$ cat src/rtl/fetch_unit.sv
// ---------------------------------------------------------------------------
// fetch_unit
//
// Program-counter and sequencing stage in front of the instruction decoder.
// ProgCtr_o addresses a combinational instruction ROM; the decoder and ALU
// return Ack/BranchEn/BranchTaken/Target for that address in the same cycle,
// and this block picks the next PC: halt, branch, or step by one.
//
// Ports
//   Clk_i          system clock, rising edge
//   Reset_i        asynchronous active-high reset
//   Start_i        host run request (level, sampled on the rising edge)
//   Ack_i          decoder done flag for the current instruction
//   BranchEn_i     decoder branch-on-equal flag for the current instruction
//   BranchTaken_i  ALU branch condition for the current instruction
//   Target_i       absolute branch target (PC_W bits)
//   ProgCtr_o      registered ROM address
//   Running_o      registered, high while in RUN
//   Done_o         registered, high while in HALT
//   CycleCnt_o     registered count of RUN cycles in the current/last run
//   State_o        registered FSM state, for observation only
//
// Host handshake: the host raises Start_i and holds it until it sees
// Running_o; it must then drop Start_i, because Start_i is a level and a
// high Start_i in HALT restarts the program on the next edge. Start_i is
// ignored while running. Done_o stays high until the next Start_i or reset.
// ---------------------------------------------------------------------------
module fetch_unit #(
    parameter int              PC_W       = 10,
    parameter int              CNT_W      = 16,
    parameter logic [PC_W-1:0] START_ADDR = '0
) (
    input  logic             Clk_i,
    input  logic             Reset_i,
    input  logic             Start_i,
    input  logic             Ack_i,
    input  logic             BranchEn_i,
    input  logic             BranchTaken_i,
    input  logic [PC_W-1:0]  Target_i,
    output logic [PC_W-1:0]  ProgCtr_o,
    output logic             Running_o,
    output logic             Done_o,
    output logic [CNT_W-1:0] CycleCnt_o,
    output logic [1:0]       State_o
);

    localparam logic [1:0] S_IDLE = 2'd0;
    localparam logic [1:0] S_RUN  = 2'd1;
    localparam logic [1:0] S_HALT = 2'd2;

    localparam logic [CNT_W-1:0] CNT_MAX = '1;

    logic [1:0]       state_q,   state_d;
    logic [PC_W-1:0]  pc_q,      pc_d;
    logic [CNT_W-1:0] cnt_q,     cnt_d;
    logic             running_q, running_d;
    logic             done_q,    done_d;

    // Saturating increment: the counter sticks at all-ones instead of wrapping.
    logic [CNT_W-1:0] cnt_inc;
    assign cnt_inc = (cnt_q == CNT_MAX) ? cnt_q : cnt_q + 1'b1;

    always_comb begin
        state_d = state_q;
        pc_d    = pc_q;
        cnt_d   = cnt_q;
        case (state_q)
            S_IDLE, S_HALT: begin
                if (Start_i) begin
                    state_d = S_RUN;
                    pc_d    = START_ADDR;
                    cnt_d   = '0;
                end
            end
            S_RUN: begin
                // Every RUN cycle executes one instruction, including the
                // final Ack instruction, so the count always advances.
                cnt_d = cnt_inc;
                if (Ack_i) begin
                    // Ack has priority over a simultaneous taken branch; the
                    // PC stays on the Ack instruction.
                    state_d = S_HALT;
                end else if (BranchEn_i && BranchTaken_i) begin
                    pc_d = Target_i;
                end else begin
                    // Natural PC_W-bit overflow wraps the last address to 0.
                    pc_d = pc_q + 1'b1;
                end
            end
            default: begin
                // Unused encoding recovers to IDLE.
                state_d = S_IDLE;
            end
        endcase
        running_d = (state_d == S_RUN);
        done_d    = (state_d == S_HALT);
    end

    always_ff @(posedge Clk_i or posedge Reset_i) begin
        if (Reset_i) begin
            state_q   <= S_IDLE;
            pc_q      <= '0;
            cnt_q     <= '0;
            running_q <= 1'b0;
            done_q    <= 1'b0;
        end else begin
            state_q   <= state_d;
            pc_q      <= pc_d;
            cnt_q     <= cnt_d;
            running_q <= running_d;
            done_q    <= done_d;
        end
    end

    assign ProgCtr_o  = pc_q;
    assign Running_o  = running_q;
    assign Done_o     = done_q;
    assign CycleCnt_o = cnt_q;
    assign State_o    = state_q;

endmodule

$ cat config.mk
export PLATFORM = asap7
export DESIGN_NAME = fetch_unit
export DESIGN_NICKNAME = d
export VERILOG_FILES = /design/src/rtl/fetch_unit.sv
export SDC_FILE = /design/constraint.sdc
export NUM_CORES = 1
export LEC_CHECK = 0
export BUFFER_PORTS_ARGS = -buffer_cell BUFx2_ASAP7_75t_R
export CORE_MARGIN = 1.2
export CORE_UTILIZATION = 54
export CORNER = BC
export DETAILED_ROUTE_END_ITERATION = 16
export PLACE_DENSITY_LB_ADDON = 0.2
export SLEW_MARGIN = 20
export SYNTH_ARGS = -nofsm -noshare
export SYNTH_HDL_FRONTEND = slang
export SYNTH_SLANG_ARGS = --single-unit
export TNS_END_PERCENT = 100
$ cat constraint.sdc
# times in ps, capacitances in fF
create_clock -name Clk_i -period 272 [get_ports Clk_i]
set_input_delay 13.6 -clock Clk_i [delete_from_list [all_inputs] [get_ports Clk_i]]
set_output_delay 13.6 -clock Clk_i [all_outputs]
set_load 2 [all_outputs]
# After elaboration in Yosys (flattened, before gate mapping)
# Cells that the tools add are included.
totals:
  regBits: 30
  input_bits: 16
  output_inout_bits: 30
  word_cells: 31
op_classes:
  n_addsub: 2
  eq_ne: 8
  n_mux: 10
  reduce_logical: 6
op_table:
  columns: ["op", "count"]
  rows:
  - ["2-to-1 mux 16 bit", 2]
  - ["one-hot mux 16 bit (2 select lines)", 1]
  - ["2-to-1 mux 10 bit", 3]
  - ["one-hot mux 10 bit (2 select lines)", 1]
  - ["adder 16 x 1 -> 16 bit (second input constant)", 1]
  - ["equality test 16 bit (second input constant)", 1]
  - ["adder 10 x 1 -> 10 bit (second input constant)", 1]
  - ["inequality test 2 bit (second input constant)", 3]
  - ["AND reduction 3 bit", 2]
  - ["equality test 2 x 1 -> 1 bit (second input constant)", 2]
  - ["equality test 2 bit (second input constant)", 2]
  - ["2-to-1 mux 2 bit", 2]
  - ["one-hot mux 2 bit (2 select lines)", 1]
  - ["zero test 2 bit", 1]
  - ["nonzero test 2 bit", 1]
  - ["OR reduction 2 bit", 1]
  - ["logical AND 1 bit", 1]

# Logic depth before layout (Yosys ltp)
# Gate-level depths: netlist (run 1).
logic_depth:
  ltp_word: 4
  depth_mapped: 8
  mapped_depth_nobuf: 5

# Worst setup path before layout (run 1)
# No wires, ideal clock.
synth_path:
  path_kind: "reg2reg"
  from: "register cnt_q[2], in the netlist CycleCnt_o[2]"
  to: "register cnt_q[9], in the netlist CycleCnt_o[9]"
  setup_time_ps: 14.7
  arrival_ps: 195.2
  required_ps: 257.3
  path_slack_ps: 62.1
  path_stages_with_launch: 9
  path_buffers: 3
  period_less_slack_ps: 209.9
  cell_sequence: "DFFASRHQNx1 -> BUFx6f -> OR5x1 -> BUFx3 -> OR4x2 -> OAI21x1 -> BUFx3 -> AO21x1 -> AO21x1"
synth_between:
  elab_chain_len: 3
  word_cells_on_any_way: 6
  classes_between: "1 x add/sub; 2 x eq/ne; 2 x mux; 1 x reduce/logical"
synth_rtl:
  columns: ["element", "line", "source"]
  rows:
  - ["start: declaration", "55", "logic [CNT_W-1:0] cnt_q, cnt_d;"]
  - ["start signal: assignment", "109", "cnt_q <= cnt_d;"]
  - ["adder 16 x 1 -> 16 bit or equality test 16 bit (tied branches)", "61", "assign cnt_inc = (cnt_q == CNT_MAX) ? cnt_q : cnt_q + 1'b1;"]
  - ["2-to-1 mux 16 bit or inequality test 2 bit (tied branches)", null, null]
  - ["one-hot mux 16 bit (2 select lines) or AND reduction 3 bit (tied branches)", null, null]
# Parallel ways exist; a longest one is shown, timed or not. The select of a mux whose other input is x is not followed.
# A chain may end at the register's enable or synchronous reset.

# Worst setup path after layout (run 1)
layout_path:
  from: "register cnt_q[2], in the netlist CycleCnt_o[2]"
  to: "register cnt_q[13], in the netlist CycleCnt_o[13]"
# Same word-level chain as after synthesis.

==> results of run 1 <==
[routing by layer]
layer	track usage, %	part of all wire [%]
M6	0	0
M4	2.046	9.6
M5	3.017	5.1
M2	15.79	38
M3	13.97	47
M7	0	0
[final timing paths]
path,from,endpoint,depth (start not counted)
max reg2reg,CycleCnt_o[2],CycleCnt_o[13],5
min,Target_i[5],ProgCtr_o[5],3
min reg2reg,CycleCnt_o[10],CycleCnt_o[10],1
max in group asynchronous,Reset_i,CycleCnt_o[2],2
min in group asynchronous,Reset_i,ProgCtr_o[9],2
max,CycleCnt_o[2],CycleCnt_o[13],5
[worst register-to-register path, stage delays in order (launching register included)]
cell and delay (ps):
DFFASRHQNx1 63, OR5x1 53, OR4x2 42, OAI21x1 30, AO21x1 18, AO32x1 18
[through the flow]
step	utilization [%]	power, mW	hold slack (ps)	setup slack, ps	cell area, sq um
3_5_place_dp	69.05	0.3327	34.29	44.28	29.96
3_3_place_gp	69.05	0.3317	33.81	46.77	29.96
6_report	71.64	0.4117	2.703	37.59	31.08
5_1_grt	71.64	0.4282	0.9323	31.63	31.08
4_1_cts	70.97	0.4126	0.2407	40.07	30.79
2_1_floorplan	-	0.3027	19.00	62.08	25.97
[synthesized netlist by cell type]
master,number
OR4x2,2
BUFx2,5
BUFx6f,1
XOR2x2,1
AO22x1,1
TIEHIx1,1
XNOR2x2,4
INVx1,35
AO221x2,1
AND2x2,7
AOI22x1,1
OA21x2,4
AND3x1,6
BUFx3,2
OAI21x1,9
NAND2x1,5
NOR2x1,6
AO32x1,17
AO21x1,23
OR4x1,4
OR3x1,12
OAI22x1,1
OA211x2,1
AND4x2,1
OR5x1,3
DFFASRHQNx1,28
OR2x2,8
[cells by family after synthesis]
group	count (synthesis)	synth area share (%)
and+or+nand+nor	54	20.00
AOI/OAI and AO/OA	58	24.82
other	1	0.1765
xor gates and xnor gates	5	3.235
buffers and inverters	43	8.941
DFF	28	42.82
[flip-flops by register name, indices dropped and copies added (netlist names)]
register and flops:
ProgCtr_o 10, Done_o 1, CycleCnt_o 16, Running_o 1
[final cells by class]
type,count,area (sq um)
Fill cell,243,12.31
Multi-Input combinational cell,117,11.91
Sequential cell,28,10.61
Timing Repair Buffer,55,4.010
Inverter,35,1.531
Tap cell,48,1.400
Tie cell,28,1.225
Clock buffer,4,0.3937
[power breakdown]
part | leakage, nW | switching [mW] | total (mW) | internal (mW)
Sequential | 2.87 | 0.0266 | 0.153 | 0.126
Clock | 0.283 | 0.0463 | 0.0781 | 0.0318
Combinational | 11.6 | 0.0951 | 0.181 | 0.0855
Total | 14.8 | 0.168 | 0.412 | 0.244
==> flow_results.xml, run 1 <==
<?xml version="1.0" encoding="UTF-8"?>
<metrics>
  <group name="outcome">
    <metric name="run_status" unit="">finished clean</metric>
  </group>
  <group name="floorplanning">
    <metric name="start_util" unit="%">57.12</metric>
    <metric name="die_area" unit="sq um">84.16</metric>
    <metric name="die_width" unit="microns">9.174</metric>
    <metric name="io_pins" unit="">46</metric>
    <metric name="core_area" unit="sq um">43.39</metric>
    <metric name="fp.dieH" unit="microns">9.174</metric>
    <metric name="fp-row-count" unit="">24</metric>
  </group>
  <group name="run">
    <metric name="drv_cap" unit="">0</metric>
  </group>
  <group name="worst_setup_path">
    <metric name="cp.arrival" unit="ps">262</metric>
    <metric name="regToRegSetupSlack" unit="ps">38</metric>
    <metric name="timing_worst_setup_path_type" unit="">reg -&gt; reg</metric>
    <metric name="critical_path.n_buffers_inverters" unit="">0</metric>
    <metric name="slowest_delay" unit="ps">63</metric>
    <metric name="critical_path_cell_sequence" unit="">OR5x1 -&gt; OR4x2 -&gt; OAI21x1 -&gt; AO21x1 -&gt; AO32x1</metric>
    <metric name="critical_path.endpoint_type" unit="">flip-flop</metric>
    <metric name="highest_fanout_seen_on_the_critical_path" unit="">11</metric>
    <metric name="cp_slowest_cell" unit="">DFFASRHQNx1</metric>
    <metric name="worst_setup_path_start_kind" unit="">flip-flop</metric>
    <metric name="cp.required" unit="ps">300</metric>
    <metric name="critical_path.top_delay_family" unit="">simple AND/OR/NAND/NOR gates</metric>
  </group>
  <group name="power">
    <metric name="peak_supply_drop" unit="mV">2.803</metric>
    <metric name="pwr_density_cell" unit="nW/um^2">13240</metric>
    <metric name="static-leakage-power" unit="nW">14.79</metric>
  </group>
  <group name="cts">
    <metric name="clk-insertion-delay-late" unit="ps">38</metric>
    <metric name="number_of_clock_buffers_inserted_by_tritoncts" unit="">3</metric>
    <metric name="cts.repair_timing.setup_buffer_count" unit="">0</metric>
    <metric name="clock_sinks" unit="">28</metric>
    <metric name="cts.clk_slew.worst_paths" unit="ps">34</metric>
    <metric name="clock_tree_from_tritoncts" unit="">built</metric>
    <metric name="clockRootBuffer" unit="">BUFx2</metric>
    <metric name="cts-htree-levels" unit="">1</metric>
    <metric name="cts_resized" unit="">0</metric>
    <metric name="ctsHoldBuffers" unit="">6</metric>
    <metric name="ctsLongestPathBuffers" unit="">2</metric>
  </group>
  <group name="sta">
    <metric name="timing.setup.tns" unit="ps">0</metric>
    <metric name="tightest_slew" unit="ps">168.8</metric>
    <metric name="finalClockSkew" unit="ps">3.489</metric>
    <metric name="setup_violations" unit="">0</metric>
    <metric name="maxSlewHeadroom" unit="%">47.25</metric>
    <metric name="drv_slew" unit="">0</metric>
    <metric name="min_period_over_period" unit="%">86.18</metric>
    <metric name="grt_setup_unrepaired" unit="">false</metric>
    <metric name="report.final.hold_viol_count" unit="">0</metric>
    <metric name="fmax" unit="GHz">4.266</metric>
    <metric name="period_needed" unit="ps">234.4</metric>
  </group>
  <group name="synth">
    <metric name="cells_after_synth" unit="">189</metric>
    <metric name="synth_seq_area_share" unit="%">42.82</metric>
    <metric name="synth_warnings" unit="">1</metric>
    <metric name="synth_area" unit="sq um">24.79</metric>
    <metric name="yosys.area.top_type" unit="">DFFASRHQNx1</metric>
    <metric name="avgSynthCellArea" unit="sq um">0.1311</metric>
    <metric name="post_synth_main_area_contributors" unit="">DFFASRHQNx1 43%, AO21x1 8.1%, AO32x1 8.0%, INVx1 6.2%, OAI21x1 4.2%</metric>
    <metric name="yosys_register_bits" unit="">28</metric>
    <metric name="synth_cell_type_count" unit="">27</metric>
    <metric name="synth.top_cell.area_share" unit="%">42.82</metric>
  </group>
  <group name="finish">
    <metric name="layout.nets" unit="">284</metric>
    <metric name="post_route_cells_drive_above_1_share" unit="%">32.96</metric>
    <metric name="layout_common_cells" unit="">58 x BUFx2, 35 x INVx1, 28 x DFFASRHQNx1, 28 x TIEHIx1, 23 x AO21x1</metric>
    <metric name="final_cell_count_no_fill" unit="">315</metric>
    <metric name="area_growth_syn_to_layout" unit="%">25.41</metric>
    <metric name="num_antenna_cells" unit="">0</metric>
    <metric name="leading_cell_type_in_the_layout_fill_and_taps_excluded" unit="">BUFx2</metric>
  </group>
  <group name="global_routing">
    <metric name="total_overflow_reported_by_the_global_router" unit="">0</metric>
    <metric name="grt_start_max_net_pins" unit="">29</metric>
    <metric name="grt_first_pass_wirelength" unit="microns">815</metric>
    <metric name="grt_util_all_layers" unit="%">7.172</metric>
    <metric name="grt_pass1_vias" unit="">1876</metric>
  </group>
  <group name="detailed_routing">
    <metric name="drt_pass1_iterations" unit="">2</metric>
    <metric name="final_antenna_net_count" unit="">0</metric>
    <metric name="drcViolationCount" unit="">0</metric>
    <metric name="num_vias" unit="">2056</metric>
    <metric name="detailroute.wirelength.m3" unit="microns">238</metric>
    <metric name="routed_wirelength_normalized_by_instance_count" unit="microns">1.613</metric>
    <metric name="wirelength" unit="microns">508</metric>
    <metric name="routed_via_density" unit="">6.527</metric>
    <metric name="drt-initial-drc-count" unit="">25</metric>
    <metric name="wl_m4" unit="microns">49</metric>
    <metric name="detail_route.wirelength.m2" unit="microns">193</metric>
  </group>
  <group name="worst_hold_path">
    <metric name="timing.hold.worst.class" unit="">in -&gt; reg</metric>
  </group>
  <group name="placement">
    <metric name="port-buffer-count" unit="">45</metric>
    <metric name="detailedPlacementHpwl" unit="microns">382.6</metric>
    <metric name="dpl.cell_count" unit="">301</metric>
    <metric name="globalplace.congestion" unit="">0.4937</metric>
  </group>
</metrics>
No activity file was read; power rests on OpenSTA's default activity.
==> inputs of run 2 (changes only) <==
--- a/config.mk
+++ b/config.mk
@@ -11,6 +11,7 @@
 export CORNER = BC
 export DETAILED_ROUTE_END_ITERATION = 16
 export PLACE_DENSITY_LB_ADDON = 0.2
+export REMOVE_ABC_BUFFERS = 1
 export SLEW_MARGIN = 20
 export SYNTH_ARGS = -nofsm -noshare
 export SYNTH_HDL_FRONTEND = slang
==> run 2 against run 1 <==
  * Sequential share of layout area increased by 0.59 points
  * Global-route usage grew 0.10 points
  * Non-clock buffer count shrank 5
  * Power fell by 4.1%
  * Clock power shrank 25%
  * Register-to-register slack gained 6 ps
  * First-iteration DRC count increased by 140%
  * Routed wire length fell by 0.59%
  * Critical endpoint unchanged
==> flow_results.xml, run 2 (synthesis gave the netlist of run 1 again) <==
<?xml version="1.0" encoding="UTF-8"?>
<metrics>
  <group name="worst_hold_path">
    <metric name="min_to" unit="">ProgCtr_o[2]</metric>
    <metric name="hold_path_depth" unit="">4</metric>
    <metric name="hold_path_startpoint" unit="">Target_i[2]</metric>
    <metric name="timing.hold.worst.class" unit="">in -&gt; reg</metric>
  </group>
  <group name="worst_setup_path">
    <metric name="cp.arrival" unit="ps">256</metric>
    <metric name="cp_slowest_cell" unit="">DFFASRHQNx1</metric>
    <metric name="worst_setup_path_start_kind" unit="">flip-flop</metric>
    <metric name="timing.rr.end" unit="">CycleCnt_o[13]</metric>
    <metric name="crit_cells" unit="">5</metric>
    <metric name="slowest_delay" unit="ps">56</metric>
    <metric name="critical_path.top_delay_family" unit="">simple AND/OR/NAND/NOR gates</metric>
    <metric name="cp.required" unit="ps">300</metric>
    <metric name="highest_fanout_seen_on_the_critical_path" unit="">11</metric>
    <metric name="critical_path.endpoint_type" unit="">flip-flop</metric>
    <metric name="regToRegSetupSlack" unit="ps">44</metric>
    <metric name="timing_worst_setup_path_type" unit="">reg -&gt; reg</metric>
    <metric name="ff2ff_path_depth" unit="">5</metric>
    <metric name="worst_reg2reg_path_startpoint" unit="">CycleCnt_o[3]</metric>
    <metric name="critical_path.n_buffers_inverters" unit="">0</metric>
    <metric name="critical_path_cell_sequence" unit="">OR5x1 -&gt; OR4x2 -&gt; OAI21x1 -&gt; AO21x1 -&gt; AO32x1</metric>
  </group>
  <group name="global_routing">
    <metric name="grt_util_all_layers" unit="%">7.273</metric>
    <metric name="grt_pass1_vias" unit="">1784</metric>
    <metric name="grt_start_max_net_pins" unit="">29</metric>
    <metric name="grt_first_pass_wirelength" unit="microns">825</metric>
    <metric name="total_overflow_reported_by_the_global_router" unit="">0</metric>
  </group>
  <group name="finish">
    <metric name="layout.nets" unit="">279</metric>
    <metric name="layout.filler_cells" unit="">242</metric>
    <metric name="post-route-cell-area" unit="sq um">30.56</metric>
    <metric name="leading_cell_type_in_the_layout_fill_and_taps_excluded" unit="">BUFx2</metric>
    <metric name="multi_input_area" unit="sq um">11.91</metric>
    <metric name="register_area" unit="sq um">10.61</metric>
    <metric name="layout_common_cells" unit="">52 x BUFx2, 35 x INVx1, 28 x DFFASRHQNx1, 28 x TIEHIx1, 23 x AO21x1</metric>
    <metric name="area_growth_syn_to_layout" unit="%">23.29</metric>
    <metric name="largest_reg_flops" unit="">16</metric>
    <metric name="post_route_cells_drive_above_1_share" unit="%">31.42</metric>
    <metric name="num_antenna_cells" unit="">0</metric>
  </group>
  <group name="detailed_routing">
    <metric name="wirelength" unit="microns">505</metric>
    <metric name="drt-initial-drc-count" unit="">59</metric>
    <metric name="num_vias" unit="">2089</metric>
    <metric name="routed_wirelength_normalized_by_instance_count" unit="microns">1.634</metric>
    <metric name="drcViolationCount" unit="">0</metric>
    <metric name="final_antenna_net_count" unit="">0</metric>
    <metric name="drt_pass1_iterations" unit="">3</metric>
    <metric name="routed_via_density" unit="">6.761</metric>
  </group>
  <group name="sta">
    <metric name="setup_violations" unit="">0</metric>
    <metric name="drv_slew" unit="">0</metric>
    <metric name="finalClockSkew" unit="ps">3.668</metric>
    <metric name="timing.setup.tns" unit="ps">0</metric>
    <metric name="final_hold_slack" unit="ps">1.807</metric>
    <metric name="fmax" unit="GHz">4.385</metric>
    <metric name="min_period_over_period" unit="%">83.84</metric>
    <metric name="grt_setup_unrepaired" unit="">false</metric>
    <metric name="period_needed" unit="ps">228.0</metric>
    <metric name="maxSlewHeadroom" unit="%">45.74</metric>
    <metric name="report.final.hold_viol_count" unit="">0</metric>
    <metric name="tightest_slew" unit="ps">173.6</metric>
  </group>
  <group name="power">
    <metric name="internal-power" unit="mW">0.2290</metric>
    <metric name="design_power_total" unit="mW">0.3948</metric>
    <metric name="static-leakage-power" unit="nW">14.50</metric>
    <metric name="pwr_density_cell" unit="nW/um^2">12920</metric>
    <metric name="p_seq_share" unit="%">37.5</metric>
    <metric name="p_comb_share" unit="%">47.7</metric>
    <metric name="power.switching" unit="mW">0.1658</metric>
    <metric name="peak_supply_drop" unit="mV">3.126</metric>
    <metric name="power.switching_fraction" unit="%">41.99</metric>
    <metric name="power.clock.fraction" unit="%">14.9</metric>
  </group>
  <group name="cts">
    <metric name="number_of_clock_buffers_inserted_by_tritoncts" unit="">3</metric>
    <metric name="clk-insertion-delay-late" unit="ps">38</metric>
    <metric name="clock_tree_from_tritoncts" unit="">built</metric>
    <metric name="ctsLongestPathBuffers" unit="">2</metric>
    <metric name="clock_sinks" unit="">28</metric>
    <metric name="clockRootBuffer" unit="">BUFx2</metric>
    <metric name="cts.repair_timing.setup_buffer_count" unit="">0</metric>
    <metric name="cts.clk_slew.worst_paths" unit="ps">33</metric>
    <metric name="cts-htree-levels" unit="">1</metric>
  </group>
  <group name="floorplanning">
    <metric name="io_pins" unit="">46</metric>
    <metric name="die_width" unit="microns">9.174</metric>
    <metric name="core_area" unit="sq um">43.39</metric>
    <metric name="start_util" unit="%">57.12</metric>
    <metric name="fp.dieH" unit="microns">9.174</metric>
    <metric name="die_area" unit="sq um">84.16</metric>
    <metric name="fp-row-count" unit="">24</metric>
  </group>
  <group name="placement">
    <metric name="detailedPlacementHpwl" unit="microns">379.9</metric>
    <metric name="dpl_cell_area" unit="sq um">30.05</metric>
    <metric name="globalplace.congestion" unit="">0.5032</metric>
    <metric name="port-buffer-count" unit="">45</metric>
  </group>
  <group name="outcome">
    <metric name="run_status" unit="">finished clean</metric>
  </group>
  <group name="run">
    <metric name="drv_cap" unit="">0</metric>
  </group>
</metrics>
==> run 2: cell count changes in the layout (fill, tap and decap cells not counted), sizes merged <==
cell  change
BUF       -6
==> run 2: power groups by stage <==
stage	Combinational (mW)	Sequential, mW	Clock (mW)
global route	0.198	0.150	0.0636
finish	0.188	0.148	0.0587
floorplan	0.134	0.153	0
detailed placement	0.185	0.151	0
global placement	0.185	0.151	0
CTS	0.188	0.148	0.0602
==> run 2: how the worst max path moves through the flow <==
| stage | from | endpoint | slack [ps] |
|---|---|---|---|
| 2_1_floorplan | CycleCnt_o[2] | CycleCnt_o[13] | 56 |
| 3_3_place_gp | CycleCnt_o[3] | CycleCnt_o[13] | 53 |
| 6_report | CycleCnt_o[3] | CycleCnt_o[13] | 44 |
| 5_1_grt | CycleCnt_o[3] | CycleCnt_o[13] | 37 |
| 3_5_place_dp | CycleCnt_o[3] | CycleCnt_o[13] | 49 |
| 4_1_cts | CycleCnt_o[3] | CycleCnt_o[13] | 46 |
==> run 2: area by class of cell <==
type                            instances  share of cell area (%)
Multi-Input combinational cell        117                   38.98
Sequential cell                        28                   34.73
Tie cell                               28                   4.008
Inverter                               35                   5.010
Clock buffer                            3                  0.7156
Timing Repair Buffer                   50                   11.98
Tap cell                               48                   4.580
==> run 2: stage by stage <==
stage          setup slack, ps  instances  utilization, %
5_1_grt                  37.32        309           70.43
3_3_place_gp             52.90        302           69.25
3_5_place_dp             48.90        302           69.25
6_report                 43.95        309           70.43
4_1_cts                  45.59        307           70.09
2_1_floorplan            55.55        208               -
==> run 2: repair_timing <==
action | CTS | global route
hold buffers | 2 | 2
endpoints found under the hold margin | 2 | 2
resized for setup | 0 | 0
==> run 2: tightest hold or removal path: stages <==
cell and delay [ps]:
BUFx2 10, INVx1 6, OAI21x1 6, AO32x1 18
==> run 2: routing by layer <==
metal | routed length, microns | track usage, % | share of wire, %
M3 | 230 | 13.31 | 46
M6 | 0 | 0 | 0
M7 | 0 | 0 | 0
M2 | 201 | 17.25 | 40
M4 | 52 | 2.236 | 10
M5 | 21 | 2.621 | 4.2
==> inputs of run 3 (changes only) <==
==> constraint.sdc (replaced) <==
# times in ps, capacitances in fF
create_clock -name Clk_i -period 220 [get_ports Clk_i]
set_input_delay 11 -clock Clk_i [delete_from_list [all_inputs] [get_ports Clk_i]]
set_output_delay 11 -clock Clk_i [all_outputs]
set_load 2 [all_outputs]
==> run 3 against run 2 <==
  * Final cell count grew 5.8%
  * Critical path depth is the same
  * Sequential power grew 21%
  * Clock-buffer cell count grew 1
  * Maximum frequency grew 11%
  * Register-to-register slack lost 30 ps
  * Die area is the same
  * First-iteration DRC count shrank 25%
  * Clock power grew 64%
  * Final area grew 5.1%
  * Largest power group unchanged
==> flow_results.xml, run 3 (synthesis gave the netlist of run 1 again) <==
<?xml version="1.0" encoding="UTF-8"?>
<metrics>
  <group name="finish">
    <metric name="layout.nets" unit="">296</metric>
    <metric name="largest_reg_flops" unit="">16</metric>
    <metric name="multi_input_area" unit="sq um">11.91</metric>
    <metric name="layout_common_cells" unit="">60 x BUFx2, 35 x INVx1, 28 x DFFASRHQNx1, 28 x TIEHIx1, 23 x AO21x1</metric>
    <metric name="num_antenna_cells" unit="">0</metric>
    <metric name="layout.filler_cells" unit="">250</metric>
    <metric name="area_growth_syn_to_layout" unit="%">29.53</metric>
    <metric name="post_route_cells_drive_above_1_share" unit="%">35.84</metric>
    <metric name="leading_cell_type_in_the_layout_fill_and_taps_excluded" unit="">BUFx2</metric>
    <metric name="register_area" unit="sq um">10.61</metric>
  </group>
  <group name="sta">
    <metric name="min_period_over_period" unit="%">93.55</metric>
    <metric name="setup_violations" unit="">0</metric>
    <metric name="fmax" unit="GHz">4.859</metric>
    <metric name="period_needed" unit="ps">205.8</metric>
    <metric name="drv_slew" unit="">0</metric>
    <metric name="tightest_slew" unit="ps">175.3</metric>
    <metric name="timing.setup.tns" unit="ps">0</metric>
    <metric name="finalClockSkew" unit="ps">3.556</metric>
    <metric name="maxSlewHeadroom" unit="%">45.21</metric>
    <metric name="grt_setup_unrepaired" unit="">false</metric>
    <metric name="report.final.hold_viol_count" unit="">0</metric>
    <metric name="layout_setup_ws" unit="ps">14.18</metric>
  </group>
  <group name="floorplanning">
    <metric name="fp.dieH" unit="microns">9.174</metric>
    <metric name="die_area" unit="sq um">84.16</metric>
    <metric name="start_util" unit="%">57.12</metric>
    <metric name="io_pins" unit="">46</metric>
    <metric name="die_width" unit="microns">9.174</metric>
    <metric name="core_area" unit="sq um">43.39</metric>
    <metric name="fp-row-count" unit="">24</metric>
  </group>
  <group name="global_routing">
    <metric name="grt_start_max_net_pins" unit="">29</metric>
    <metric name="total_overflow_reported_by_the_global_router" unit="">0</metric>
    <metric name="grt_pass1_vias" unit="">1998</metric>
    <metric name="grt_first_pass_wirelength" unit="microns">886</metric>
    <metric name="grt_util_all_layers" unit="%">7.766</metric>
  </group>
  <group name="power">
    <metric name="static-leakage-power" unit="nW">16.11</metric>
    <metric name="pwr_density_cell" unit="nW/um^2">16450</metric>
    <metric name="peak_supply_drop" unit="mV">4.213</metric>
  </group>
  <group name="detailed_routing">
    <metric name="wirelength" unit="microns">532</metric>
    <metric name="drt-initial-drc-count" unit="">44</metric>
    <metric name="num_vias" unit="">2161</metric>
    <metric name="final_antenna_net_count" unit="">0</metric>
    <metric name="drcViolationCount" unit="">0</metric>
    <metric name="routed_wirelength_normalized_by_instance_count" unit="microns">1.627</metric>
    <metric name="detailroute.wirelength.m3" unit="microns">245</metric>
    <metric name="drt_pass1_iterations" unit="">3</metric>
    <metric name="wl_m4" unit="microns">65</metric>
    <metric name="detail_route.wirelength.m2" unit="microns">198</metric>
    <metric name="routed_via_density" unit="">6.609</metric>
  </group>
  <group name="run">
    <metric name="drv_cap" unit="">0</metric>
  </group>
  <group name="worst_setup_path">
    <metric name="worst_setup_path_start_kind" unit="">flip-flop</metric>
    <metric name="cp.arrival" unit="ps">233</metric>
    <metric name="highest_fanout_seen_on_the_critical_path" unit="">6</metric>
    <metric name="critical_path.endpoint_type" unit="">flip-flop</metric>
    <metric name="cp.required" unit="ps">248</metric>
    <metric name="regToRegSetupSlack" unit="ps">14</metric>
    <metric name="timing_worst_setup_path_type" unit="">reg -&gt; reg</metric>
  </group>
  <group name="cts">
    <metric name="clockRootBuffer" unit="">BUFx2</metric>
    <metric name="ctsLongestPathBuffers" unit="">2</metric>
    <metric name="cts.clk_slew.worst_paths" unit="ps">34</metric>
    <metric name="clock_tree_from_tritoncts" unit="">built</metric>
    <metric name="cts-htree-levels" unit="">1</metric>
    <metric name="clk-insertion-delay-late" unit="ps">38</metric>
    <metric name="number_of_clock_buffers_inserted_by_tritoncts" unit="">3</metric>
    <metric name="clock_sinks" unit="">28</metric>
    <metric name="cts.repair_timing.setup_buffer_count" unit="">0</metric>
  </group>
  <group name="placement">
    <metric name="minimum_setup_slack_after_placement" unit="ps">18.49</metric>
    <metric name="globalplace.congestion" unit="">0.5077</metric>
    <metric name="detailedPlacementHpwl" unit="microns">398.2</metric>
    <metric name="port-buffer-count" unit="">45</metric>
  </group>
  <group name="worst_hold_path">
    <metric name="timing.hold.worst.class" unit="">in -&gt; reg</metric>
  </group>
  <group name="outcome">
    <metric name="run_status" unit="">finished clean</metric>
  </group>
</metrics>
==> run 3: timing repair <==
action                    4_1_cts  5_1_grt
resized for setup               0        0
hold endpoints to repair       11        0
hold buffers                   12        0
==> run 3: routing by layer <==
layer	vias to the layer above	part of all wire, %	GRT usage, %
M7	-	0	0
M6	0	0	0
M5	0	4.3	2.671
M4	27	12	2.188
M3	177	46	14.00
M2	1144	37	18.95
M1	813	-	-
==> run 3: report_power, final <==
part	leakage, nW	internal [mW]	switching, mW
combinational	13.0	0.121	0.132
clock	0.283	0.0393	0.0569
sequential	2.87	0.156	0.0225
total	16.1	0.317	0.211
==> run 3: path summary, 6_finish.rpt <==
check | from | endpoint | cells after the start
worst max-delay path | CycleCnt_o[3] | CycleCnt_o[14] | 5
worst min-delay path | Target_i[3] | ProgCtr_o[3] | 3
worst max register to register | CycleCnt_o[3] | CycleCnt_o[14] | 5
worst min register to register | CycleCnt_o[10] | CycleCnt_o[10] | 1
max in group asynchronous | Reset_i | CycleCnt_o[3] | 2
min in group asynchronous | Reset_i | ProgCtr_o[7] | 2
==> run 3: critical path, cell delays in order, from the launching register on <==
cell and delay (ps):
DFFASRHQNx1 56, OR5x1 39, BUFx3 19, OR5x1 40, OR4x1 31, NAND2x1 10
==> run 3: final cells by class <==
cell class	count	area share, %
Clock buffer	4	1.226
Inverter	35	4.768
Multi-Input combinational cell	117	37.10
Sequential cell	28	33.06
Tap cell	48	4.360
Tie cell	28	3.815
Timing Repair Buffer	67	15.67
==> run 3: through the flow <==
| step | std cells | instance area, sq um | util [%] | hold slack [ps] | power [mW] |
|---|---|---|---|---|---|
| CTS | 327 | 32.11 | 73.99 | 2.779 | 0.5296 |
| finish | 327 | 32.11 | 73.99 | 3.201 | 0.5280 |
| global route | 327 | 32.11 | 73.99 | 1.699 | 0.5486 |
| floorplan | 208 | 25.28 | - | 16.40 | 0.3545 |
| global placement | 311 | 30.84 | 71.07 | 30.12 | 0.4294 |
| detailed placement | 311 | 30.84 | 71.07 | 30.47 | 0.4300 |
